## config.mk

```make
export PLATFORM = asap7
export DESIGN_NAME = dmem_arbiter
export DESIGN_NICKNAME = d
export VERILOG_FILES = /design/src/rtl/dmem_arbiter.sv
export SDC_FILE = /design/constraint.sdc
export NUM_CORES = 1
export LEC_CHECK = 0
export BUFFER_PORTS_ARGS = -buffer_cell BUFx4_ASAP7_75t_R
export CAP_MARGIN = 10
export CORE_MARGIN = 1
export CORE_UTILIZATION = 28
export CORNER = WC
export CTS_CLUSTER_DIAMETER = 30
export DETAILED_ROUTE_END_ITERATION = 10
export PLACE_DENSITY = 0.86
export RECOVER_POWER = 25
export SLEW_MARGIN = 10
export SYNTH_ARGS = -nofsm -noshare
export SYNTH_HDL_FRONTEND = slang
export SYNTH_SLANG_ARGS = --single-unit
```

## constraint.sdc

```tcl
# times in ps, capacitances in fF
create_clock -name clk -period 415 [get_ports clk]
set_input_delay 41.5 -clock clk [delete_from_list [all_inputs] [get_ports clk]]
set_output_delay 41.5 -clock clk [all_outputs]
set_load 1 [all_outputs]
```

## src/rtl/dmem_arbiter.sv

```systemverilog
// Two-requester arbiter sharing a single-port data memory between the CPU
// load/store port (r0) and the loader/debug port (r1), with locked bursts.
module dmem_arbiter #(
    parameter int unsigned DATA_W    = 32,
    parameter int unsigned ADDR_W    = 32,
    parameter int unsigned MAX_BURST = 8
) (
    input  logic              clk,
    input  logic              rst_n,
    input  logic              r0_req,
    input  logic              r0_lock,
    input  logic              r0_we,
    input  logic [ADDR_W-1:0] r0_addr,
    input  logic [DATA_W-1:0] r0_wdata,
    output logic              r0_gnt,
    output logic [DATA_W-1:0] r0_rdata,
    output logic              r0_rvalid,
    input  logic              r1_req,
    input  logic              r1_lock,
    input  logic              r1_we,
    input  logic [ADDR_W-1:0] r1_addr,
    input  logic [DATA_W-1:0] r1_wdata,
    output logic              r1_gnt,
    output logic [DATA_W-1:0] r1_rdata,
    output logic              r1_rvalid,
    output logic              mem_en,
    output logic              mem_we,
    output logic [ADDR_W-1:0] mem_addr,
    output logic [DATA_W-1:0] mem_wdata,
    input  logic [DATA_W-1:0] mem_rdata
);

    localparam int unsigned CNT_W    = 8;
    localparam logic [CNT_W-1:0] MAX_CNT = CNT_W'(MAX_BURST);
    localparam bit          BURST_EN = (MAX_BURST > 1);

    typedef enum logic [1:0] {
        IDLE = 2'd0,
        OWN0 = 2'd1,
        OWN1 = 2'd2
    } state_t;

    state_t           state_q, state_d;
    logic             last_q, last_d;
    logic [CNT_W-1:0] cnt_q, cnt_d;
    logic             rvalid0_q, rvalid1_q;
    logic             g0, g1;

    // State, pointer, counter and read-valid registers
    always_ff @(posedge clk or negedge rst_n) begin
        if (!rst_n) begin
            state_q   <= IDLE;
            last_q    <= 1'b1;
            cnt_q     <= '0;
            rvalid0_q <= 1'b0;
            rvalid1_q <= 1'b0;
        end else begin
            state_q   <= state_d;
            last_q    <= last_d;
            cnt_q     <= cnt_d;
            rvalid0_q <= r0_gnt & ~r0_we;
            rvalid1_q <= r1_gnt & ~r1_we;
        end
    end

    // Grant selection and next-state logic
    always_comb begin
        state_d = state_q;
        last_d  = last_q;
        cnt_d   = cnt_q;
        g0      = 1'b0;
        g1      = 1'b0;
        unique case (state_q)
            IDLE: begin
                // Tie goes to whichever requester was not granted last
                if (r0_req && (!r1_req || last_q)) begin
                    g0 = 1'b1;
                end else if (r1_req) begin
                    g1 = 1'b1;
                end
                if (g0 || g1) begin
                    last_d = g1;
                    if (BURST_EN && (g1 ? r1_lock : r0_lock)) begin
                        state_d = g1 ? OWN1 : OWN0;
                        cnt_d   = CNT_W'(1);
                    end
                end
            end
            OWN0: begin
                if (r0_req) begin
                    g0     = 1'b1;
                    last_d = 1'b0;
                    cnt_d  = cnt_q + CNT_W'(1);
                    if (!r0_lock || cnt_d >= MAX_CNT) begin
                        state_d = IDLE;
                        cnt_d   = '0;
                    end
                end else if (!r0_lock) begin
                    state_d = IDLE;
                    cnt_d   = '0;
                end
            end
            OWN1: begin
                if (r1_req) begin
                    g1     = 1'b1;
                    last_d = 1'b1;
                    cnt_d  = cnt_q + CNT_W'(1);
                    if (!r1_lock || cnt_d >= MAX_CNT) begin
                        state_d = IDLE;
                        cnt_d   = '0;
                    end
                end else if (!r1_lock) begin
                    state_d = IDLE;
                    cnt_d   = '0;
                end
            end
            default: begin
                state_d = IDLE;
                cnt_d   = '0;
            end
        endcase
    end

    // Grants and the memory port are forced quiet while reset is held
    always_comb begin
        r0_gnt    = g0 & rst_n;
        r1_gnt    = g1 & rst_n;
        mem_en    = r0_gnt | r1_gnt;
        mem_we    = 1'b0;
        mem_addr  = '0;
        mem_wdata = '0;
        if (r0_gnt) begin
            mem_we    = r0_we;
            mem_addr  = r0_addr;
            mem_wdata = r0_wdata;
        end else if (r1_gnt) begin
            mem_we    = r1_we;
            mem_addr  = r1_addr;
            mem_wdata = r1_wdata;
        end
    end

    assign r0_rvalid = rvalid0_q;
    assign r1_rvalid = rvalid1_q;
    assign r0_rdata  = rvalid0_q ? mem_rdata : '0;
    assign r1_rdata  = rvalid1_q ? mem_rdata : '0;

endmodule

```

==> metrics.md, run 1 <==
| Metric | Value |
|---|---|
| Outcome | finished with violations |
| Failing checks | setup timing |
| Synthesized area | 23.9 um^2 |
| Warnings from Yosys | 1 |
| Worst-case clock buffer depth | 2 |
| Fin nets | 690 |
| Initial core utilization | 0.292 |
| M2 wire length | approximately 360 um |
| Commonest non-fill, non-tap cells in the layout | BUFx4, AND2x2, AO22x1, BUFx6f, AO22x2 |
| H-Tree Depth | 1 |
| Worst Skew | 2.91 ps |
| Tot Pwr | approximately 310 uW |
| PortBufs | about 300 |
| Vias/cell | just over 6 |
| Most common cell after layout, fill and taps aside | BUFx4 |
| Clock Latency Late Sink | about 54 ps |
| Crit-path max FO | 22 |
| Full die area | ~130 um^2 |
| # fillers | between 400 and 500 |
| Leakage power | between 1000 and 1500 nW |
| Critical path class | reg -> out |
| Clock transition at path regs | 21 ps |
| Startpoint types | flop |
| Starting DRT DRC Count | between 100 and 150 |
| GRT overflow | 0 |
| CP endpoint kind | output pin |
| First-pass GRT wire length | around 1.9 mm |
| Seq cells post-synth | 8 |
| DR WL/cell | 2.21 um |
| Highest Clock Rate | 2.10 GHz |
| Via count | between 3000 and 4000 |
| Final WL | approximately 1.3 mm |
| Syn Area/Cell | about 0.11 um^2 |
| Synthesis-to-layout area growth | 145% |
| Max_cap viols | 0 |
| Post-route ant nets | 0 |
| Die Height | around 11 um |
| Number of global-route vias before repair | about 3500 |
| Max-slew violation count | 0 |
| Unrepaired setup endpoints after global routing | yes |
| Fin crit share | 1.15 |
| Fin crit period | between 400 and 500 ps |
| Worst slew margin | 0.525 |
| Share of layout cells above drive strength 1 | 0.813 |
| Largest net degree at the start of global routing | 34 |
| Final WS setup | -60.6 ps |
| Final Hold Vio Count | 0 |
| R2R setup slack | between 9 and 10 ps |
| Global Route Usage Sum | 0.117 |
| Sequential fraction of the synthesis area | 0.127 |
| Drt first pass iters | 2 |
| Diode count | 0 |
| Core outline area | 81.8 um^2 |
| Row count | 33 |
| Final setup fails | 68 |
| Hpwl dp | roughly 1.2 mm |
| Hold WC Path Type | in -> async |
| Sink Count | 8 |
| Post-synth cell types | 24 |
| Syn Inst Count | between 200 and 250 |
| DIE WIDTH | 11.2 um |
| Post-layout util | 0.715 |
| Critical path data required time | 374 ps |
| Worst vdd ir | roughly 0.0018 V |
| Num CTS Buffers | 3 |
| Num ports | approximately 300 |
| Slew @ Worst Pin | approximately 150 ps |
| Wire length on M3 | between 500 and 600 um |
| Root Driver | BUFx2 |
| Pwr/cell area | 5240 mW/mm^2 |
| DRC | 0 |
| Crit path DAT | ~430 ps |
| Final estimated routing congestion in global placement | between 0.6 and 0.7 |
| CTS tree | done |
| DR WL M4 | ~250 um |
## per-stage QoR
step | std cells | setup WS (ps) | hold WS [ps] | setup TNS (ps) | area [um^2]
final | 586 | -60.6 | 9.11 | -3382 | 58.5
after global placement | 576 | 2.29 | 47.9 | 0 | 56.2
after global routing | 586 | -71.3 | 7.59 | -4025 | 58.5
after CTS | 583 | -59.5 | 11.7 | -3246 | 58.3
after detailed placement | 576 | 0.757 | 47.8 | 0 | 56.2
after floorplan | 218 | 7.37 | -1.34 | 0 | 24.2
## state kept, by name (all words and copies together) (netlist names)
name       flops
r0_rvalid      1
cnt_q          3
state_q        2
r1_rvalid      1
last_q         1
## power breakdown
group | internal (mW) | leakage [nW] | switching, mW
clock network | 0.00571 | 2.83 | 0.00525
logic | 0.169 | 1120 | 0.0935
registers | 0.0253 | 17.1 | 0.00634
## cell type report
| class | count | area, um^2 | area share |
|---|---|---|---|
| Clock buffer | 3 | 0.219 | 0.00374 |
| Tap cell | 66 | 1.92 | 0.0329 |
| Tie cell | 8 | 0.350 | 0.00598 |
| Inverter | 12 | 0.525 | 0.00898 |
| Sequential cell | 8 | 3.03 | 0.0519 |
| Multi-Input combinational cell | 168 | 18.3 | 0.313 |
| Timing Repair Buffer | 321 | 34.1 | 0.583 |
## cells in the mapped netlist
library cell | instances | area [um^2]
BUFx12f | 1 | 0.262
OR3x1 | 3 | 0.262
OA21x2 | 3 | 0.306
OR2x2 | 2 | 0.175
TIEHIx1 | 1 | 0.0437
INVx1 | 12 | 0.525
BUFx2 | 16 | 1.17
AND2x2 | 70 | 6.12
NOR2x1 | 1 | 0.0875
OAI21x1 | 1 | 0.117
AO221x1 | 1 | 0.146
AO21x1 | 8 | 0.700
AOI21x1 | 2 | 0.233
NAND2x1 | 4 | 0.350
NOR3x1 | 1 | 0.160
BUFx3 | 3 | 0.262
OA211x2 | 3 | 0.350
AND3x1 | 1 | 0.0875
AOI211x1 | 1 | 0.175
AND4x1 | 2 | 0.204
DFFASRHQNx1 | 8 | 3.03
AO22x2 | 18 | 2.62
BUFx6f | 2 | 0.292
AO22x1 | 47 | 6.17
## final timing paths
path,from,endpoint,depth (start not counted)
max,state_q[1]$_DFFE_PN0P_,mem_addr[6],6
min,rst_n,cnt_q[0]$_DFFE_PN0P_,2
max reg2reg,state_q[1]$_DFFE_PN0P_,cnt_q[2]$_DFFE_PN0P_,7
min reg2reg,last_q$_DFFE_PN1P_,last_q$_DFFE_PN1P_,1
max in group asynchronous,rst_n,last_q$_DFFE_PN1P_,2
min in group clk,r1_we,r1_rvalid$_DFF_PN0_,3
## per-layer routing
metal	vias up	GRT usage	share of wire
M5	0	0.0653	0.12
M3	372	0.215	0.41
M4	171	0.0868	0.19
M7	-	0	0
M1	1372	-	-
M2	1645	0.215	0.28
M6	0	0	0
## critical path, cell delays in order, from the launching register on
cell and delay (ps):
DFFASRHQNx1 96, AND2x2 43, OA211x2 56, OA21x2 53, BUFx6f 43, AO22x1 45
BUFx4 41
## kinds of logic after synthesis
kind of cell,share of synthesized area
flip-flops,0.127
AND/OR/NAND/NOR,0.312
buffers and inverters,0.105
AO/OA/AOI/OAI,0.454
other,0.00183
## repair_timing
action                     CTS  global route
setup buffers                1             3
resized for setup           70             5
hold buffers                 1             0
setup endpoints to repair   68            70
pin swaps                    1             0
hold endpoints to repair     8             0
cloned                       2             0
Power figures use the tool's default switching activity.
==> run 2: changes to the inputs <==
- ABC_CLOCK_PERIOD_IN_PS: default -> 415
- CORE_MARGIN: 1 -> 2
==> run 2 against run 1 <==
Against the previous run:
- the run still ends with setup timing unresolved
- cell count decreased by 0.85%
- clock skew is 0.23 ps higher
- cell area down 0.85%
- combinational power barely moved
- critical path depth did not move
- first-iteration DRC count fell by 52%
- via count rose by 1.3%
- maximum frequency fell by 0.14%
- largest cell class unchanged
==> metrics.md, run 2 (synthesis gave the netlist of run 1 again) <==
| Metric | Value |
|---|---|
| Outcome | finished with violations (unchanged) |
| Failing checks | setup timing (unchanged) |
| Critical path capture point | mem_addr[21] (was mem_addr[6]) |
| Sink Count | 8 (unchanged) |
| WHS | 7.39 ps (was 9.11 ps) |
| Leakage power | 1120 nW (was 1140 nW) |
| Clock transition at path regs | 24 ps (was 21 ps) |
| Setup TNS | -3452 ps (was -3382 ps) |
| Slew @ Worst Pin | 147 ps (was 152 ps) |
| Top reg by flops | cnt_q (unchanged) |
| Num CTS Buffers | 3 (unchanged) |
| Final WS setup | -61.2 ps (was -60.6 ps) |
| Crit path DAT | 435 ps (was 434 ps) |
| Fin crit share | 1.15 (about the same) |
| Worst-case clock buffer depth | 2 (unchanged) |
| Core outline area | 81.3 um^2 (was 81.8 um^2) |
| Crit-path max FO | 32 (was 22) |
| Pwr/cell area | 5260 mW/mm^2 (was 5240 mW/mm^2) |
| Final estimated routing congestion in global placement | 0.654 (was 0.605) |
| Fin nets | 685 (was 690) |
| CP endpoint kind | output pin (unchanged) |
| Synthesis-to-layout area growth | 143% (was 145%) |
| Critical path origin | state_q[0]$_DFFE_PN0P_ (was state_q[1]$_DFFE_PN0P_) |
| Max_cap viols | 0 (unchanged) |
| Row count | 33 (unchanged) |
| Root Driver | BUFx2 (unchanged) |
| Clock Latency Late Sink | 55 ps (was 54 ps) |
| CTS tree | done (unchanged) |
| Commonest non-fill, non-tap cells in the layout | BUFx4, AND2x2, AO22x1, BUFx6f, BUFx4f (was BUFx4, AND2x2, AO22x1, BUFx6f, AO22x2) |
| Worst R2R Start | state_q[0]$_DFFE_PN0P_ (was state_q[1]$_DFFE_PN0P_) |
| Wire length on M3 | 571 um (was 532 um) |
| M2 wire length | 426 um (was 364 um) |
| Vias/cell | 6.21 (was 6.08) |
| Startpoint types | flop (unchanged) |
| Final Hold Vio Count | 0 (unchanged) |
| Initial core utilization | 0.293 (was 0.292) |
| DR WL/cell | 2.92 um (was 2.21 um) |
| Worst vdd ir | 0.00179 V (was 0.00180 V) |
| First-pass GRT wire length | 2.40 mm (was 1.85 mm) |
| Global Route Usage Sum | 0.112 (was 0.117) |
| Worst Reg-to-Reg Cells | 7 (unchanged) |
| Die Height | 13.2 um (was 11.2 um) |
| Worst Skew | 3.14 ps (was 2.91 ps) |
| Worst R2R End | state_q[1]$_DFFE_PN0P_ (was cnt_q[2]$_DFFE_PN0P_) |
| Final WL | 1.70 mm (was 1.29 mm) |
| PortBufs | 301 (unchanged) |
| DR WL M4 | 446 um (was 247 um) |
| Fin crit period | 476 ps (about the same) |
| Hpwl dp | 1.55 mm (was 1.16 mm) |
| Critical path data required time | 374 ps (about the same) |
| Max reg flops | 3 (unchanged) |
| Largest regs | cnt_q (3), state_q (2) (unchanged) |
| GRT overflow | 0 (unchanged) |
| DRC | 0 (unchanged) |
| Via count | 3606 (was 3560) |
| Post-route ant nets | 0 (unchanged) |
| Num ports | 302 (unchanged) |
| Final setup fails | 67 (was 68) |
| Share of layout cells above drive strength 1 | 0.808 (was 0.813) |
| H-Tree Depth | 1 (unchanged) |
| Number of global-route vias before repair | 3595 (was 3475) |
| Critical path class | reg -> out (unchanged) |
| Largest net degree at the start of global routing | 37 (was 34) |
| Full die area | 175 um^2 (was 126 um^2) |
| R2R setup slack | 21 ps (was 9 ps) |
| Most common cell after layout, fill and taps aside | BUFx4 (unchanged) |
| # fillers | 391 (was 415) |
| Unrepaired setup endpoints after global routing | yes (unchanged) |
| Hold WC Path Type | in -> async (unchanged) |
| Max-slew violation count | 0 (unchanged) |
| Worst slew margin | 0.540 (was 0.525) |
| Diode count | 0 (unchanged) |
| Starting DRT DRC Count | 61 (was 128) |
| Highest Clock Rate | 2.10 GHz (about the same) |
| Drt first pass iters | 4 (was 2) |
| # Post-CTS Setup Buffers | 0 (was 1) |
| DIE WIDTH | 13.2 um (was 11.2 um) |
[run 2: changes by cell type in the layout (fill, tap and decap cells not counted), sizes merged]
cell | previous run | this run
BUF | 324 | 319
[run 2: per-stage QoR]
step	utilization	area, um^2	setup WS [ps]	instances	power, mW
after global routing	0.713	58.0	-74.0	581	0.319
after CTS	0.710	57.8	-59.7	581	0.304
after global placement	0.690	56.1	7.32	577	0.275
final	0.713	58.0	-61.2	581	0.305
after detailed placement	0.690	56.1	4.06	577	0.277
after floorplan	-	24.2	7.37	218	0.150
[run 2: final cells by class]
class | count | area (um^2) | share of cell area
Timing Repair Buffer | 316 | 33.6 | 0.579
Multi-Input combinational cell | 168 | 18.3 | 0.316
Sequential cell | 8 | 3.03 | 0.0523
Tap cell | 66 | 1.92 | 0.0332
Inverter | 12 | 0.525 | 0.00905
Tie cell | 8 | 0.350 | 0.00603
Clock buffer | 3 | 0.219 | 0.00377
[run 2: layer usage]
| metal | up-vias | global-route usage |
|---|---|---|
| M2 | 1656 | 0.169 |
| M6 | 8 | 0.00379 |
| M4 | 156 | 0.141 |
| M3 | 412 | 0.172 |
| M5 | 12 | 0.0894 |
| M7 | - | 0 |
| M1 | 1362 | - |
[run 2: what timing repair did]
item / in CTS / in global routing
hold buffers: 1 / 0
endpoints found under the setup margin: 68 / 72
hold endpoints to repair: 8 / 0
gates resized for setup: 59 / 6
pin swaps: 1 / 0
[run 2: worst max-delay path: stages (launching register included)]
cell and delay [ps]:
DFFASRHQNx1 100, AND2x2 42, OA211x2 54, OA21x2 50, BUFx12f 37, AO22x1 47, BUFx4 42
[run 2: how the worst min path moves through the flow]
stage	cells after the start	slack (ps)	from	endpoint
global placement	1	48	rst_n	cnt_q[1]$_DFFE_PN0P_
floorplan	0	-1	rst_n	last_q$_DFFE_PN1P_
CTS	2	9	rst_n	cnt_q[1]$_DFFE_PN0P_
detailed placement	1	48	rst_n	cnt_q[1]$_DFFE_PN0P_
finish	2	7	rst_n	cnt_q[2]$_DFFE_PN0P_
global route	2	5	rst_n	cnt_q[1]$_DFFE_PN0P_
[run 2: power by group]
group / switching, mW / internal [mW] / total (mW)
Clock: 0.00599 / 0.00574 / 0.0117
Combinational: 0.0951 / 0.165 / 0.261
Sequential: 0.00659 / 0.0252 / 0.0318
Total: 0.108 / 0.196 / 0.305
==> run 3: changes to the inputs <==
- HOLD_SLACK_MARGIN: default -> 15.0
==> run 3 against run 2 <==
Against the previous run:
- the flow still finishes with violations (setup timing)
- core utilization is 0.13 points higher
- hold slack better by 21 ps
- critical path depth stayed put
- combinational power hardly changed
- sequential power hardly changed
- count of clock-buffer cells in the layout stayed put
- via count hardly changed
- sequential share of layout area hardly changed
- cell area is 0.18% higher
- clock power hardly changed
- flip-flop and latch count stayed put
- routed wire length hardly changed
- critical path type unchanged
==> metrics.md, run 3 (synthesis gave the netlist of run 1 again) <==
| Metric | Value |
|---|---|
| Largest net degree at the start of global routing | 37 (unchanged) |
| Max reg flops | 3 (unchanged) |
| H-Tree Depth | 1 (unchanged) |
| Top reg by flops | cnt_q (unchanged) |
| Slew @ Worst Pin | 147 ps (about the same) |
| # fillers | 392 (was 391) |
| Worst-case clock buffer depth | 2 (unchanged) |
| Setup TNS | -3461 ps (was -3452 ps) |
| Worst hold path depth | 3 |
| Drt first pass iters | 4 (unchanged) |
| Via count | 3609 (was 3606) |
| Crit-path max FO | 36 (was 32) |
| CP endpoint kind | output pin (unchanged) |
| DIE WIDTH | 13.2 um (unchanged) |
| Final setup fails | 67 (unchanged) |
| Max-slew violation count | 0 (unchanged) |
| Row count | 33 (unchanged) |
| Number of global-route vias before repair | 3603 (was 3595) |
| WHS Endpoint | r0_rvalid$_DFF_PN0_ |
| Final WL | 1.70 mm (about the same) |
| Slowest-stage cell, CP | DFFASRHQNx1 (unchanged) |
| Worst R2R End | state_q[1]$_DFFE_PN0P_ (unchanged) |
| Initial core utilization | 0.293 (unchanged) |
| M2 wire length | 424 um (was 426 um) |
| Num CTS Buffers | 3 (unchanged) |
| GRT overflow | 0 (unchanged) |
| Crit path DAT | 435 ps (about the same) |
| Full die area | 175 um^2 (unchanged) |
| Min-delay src | r0_we |
| Max_cap viols | 0 (unchanged) |
| Outcome | finished with violations (unchanged) |
| Clock transition at path regs | 24 ps (about the same) |
| Diode count | 0 (unchanged) |
| Multi-input logic area | 18.3 um^2 (unchanged) |
| Fin crit share | 1.15 (about the same) |
| Post-route ant nets | 0 (unchanged) |
| DR WL M4 | 445 um (was 446 um) |
| Unrepaired setup endpoints after global routing | yes (unchanged) |
| Highest Clock Rate | 2.10 GHz (about the same) |
| PortBufs | 301 (unchanged) |
| Core outline area | 81.3 um^2 (unchanged) |
| Failing checks | setup timing (unchanged) |
| Synthesis-to-layout area growth | 144% (was 143%) |
| Fin crit period | 476 ps (about the same) |
| Fin nets | 686 (was 685) |
| Starting DRT DRC Count | 63 (was 61) |
| Vias/cell | 6.20 (was 6.21) |
| Slowest stage delay, CP | 100 ps (about the same) |
| DRC | 0 (unchanged) |
| CTS tree | done (unchanged) |
| Leakage power | 1120 nW (about the same) |
| Hpwl dp | 1.55 mm (unchanged) |
| Wire length on M3 | 572 um (was 571 um) |
| Die Height | 13.2 um (unchanged) |
| Worst slew margin | 0.539 (was 0.540) |
| Final WS setup | -61.0 ps (was -61.2 ps) |
| Post-layout util | 0.714 (was 0.713) |
| Sink Count | 8 (unchanged) |
| Final Hold Vio Count | 0 (unchanged) |
| Worst R2R Start | state_q[0]$_DFFE_PN0P_ (unchanged) |
| Final estimated routing congestion in global placement | 0.654 (unchanged) |
| Largest regs | cnt_q (3), state_q (2) (unchanged) |
| Clock Latency Late Sink | 55 ps (about the same) |
| CP Cell Sequence | AND2x2 > OA211x2 > OA21x2 > BUFx12f > AO22x1 > BUFx4 (unchanged) |
| Critical path origin | state_q[0]$_DFFE_PN0P_ (unchanged) |
| Worst vdd ir | 0.00179 V (about the same) |
| Placed Instances | 577 (unchanged) |
| Global Route Usage Sum | 0.113 (was 0.112) |
| Hold WC Path Type | in -> reg (was in -> async) |
| First-pass GRT wire length | 2.41 mm (was 2.40 mm) |
| Worst Skew | 3.09 ps (was 3.14 ps) |
| Num ports | 302 (unchanged) |
| Most common cell after layout, fill and taps aside | BUFx4 (unchanged) |
| Critical path class | reg -> out (unchanged) |
| Share of layout cells above drive strength 1 | 0.808 (about the same) |
| R2R setup slack | 21 ps (about the same) |
| DR WL/cell | 2.91 um (was 2.92 um) |
| Pwr/cell area | 5250 mW/mm^2 (was 5260 mW/mm^2) |
| Post-route insts no fill | 582 (was 581) |
| Root Driver | BUFx2 (unchanged) |
| Critical path data required time | 374 ps (about the same) |
| Startpoint types | flop (unchanged) |
| Register area | 3.03 um^2 (unchanged) |
| Commonest non-fill, non-tap cells in the layout | BUFx4, AND2x2, AO22x1, BUFx6f, BUFx4f (unchanged) |
| Worst Reg-to-Reg Cells | 7 (unchanged) |
-- run 3: worst max path at each step --
stage | endpoint | cells past startpoint
floorplan | mem_wdata[13] | 7
global placement | mem_addr[1] | 6
detailed placement | mem_addr[1] | 6
CTS | mem_wdata[10] | 6
global route | mem_wdata[10] | 6
finish | mem_wdata[6] | 6
-- run 3: area by class of cell --
type | count | area share
clock buffer | 3 | 0.00377
inverter | 12 | 0.00904
multi-input combinational | 168 | 0.316
sequential | 8 | 0.0522
tap | 66 | 0.0331
tie | 8 | 0.00602
timing repair buffer | 317 | 0.580
-- run 3: metal layers --
metal,global-route usage,up-vias
M7,0,-
M6,0.00379,8
M5,0.0894,12
M4,0.141,156
M3,0.173,410
M2,0.169,1659
M1,-,1364
-- run 3: what timing repair did --
action	4_1_cts	5_1_grt
setup buffers	0	0
endpoints found under the hold margin	8	0
resized for setup	59	6
endpoints found under the setup margin	68	72
hold buffers	2	0
pin swaps	1	0
-- run 3: worst max-delay path, delay by kind of cell, from the launching register on --
family	cells	cell delay [ps]
AOI/OAI and AO/OA	3	150
buffers and inverters	2	81
DFF	1	100
and+or+nand+nor	1	42
-- run 3: stage by stage --
step                      total power, mW  instance area (um^2)  setup WS, ps  hold slack (ps)
after floorplan                     0.150                  24.2          7.37            -1.34
after global placement              0.275                  56.1          7.32             47.9
after detailed placement            0.277                  56.1          4.06             48.4
after CTS                           0.304                  57.8         -59.7             28.7
after global routing                0.319                  58.1         -74.0             28.1
final                               0.305                  58.1         -61.0             28.7
-- run 3: report_power, final --
group	total (mW)	internal, mW	switching, mW
combinational	0.261	0.165	0.0951
clock	0.0117	0.00574	0.00600
sequential	0.0318	0.0252	0.00655
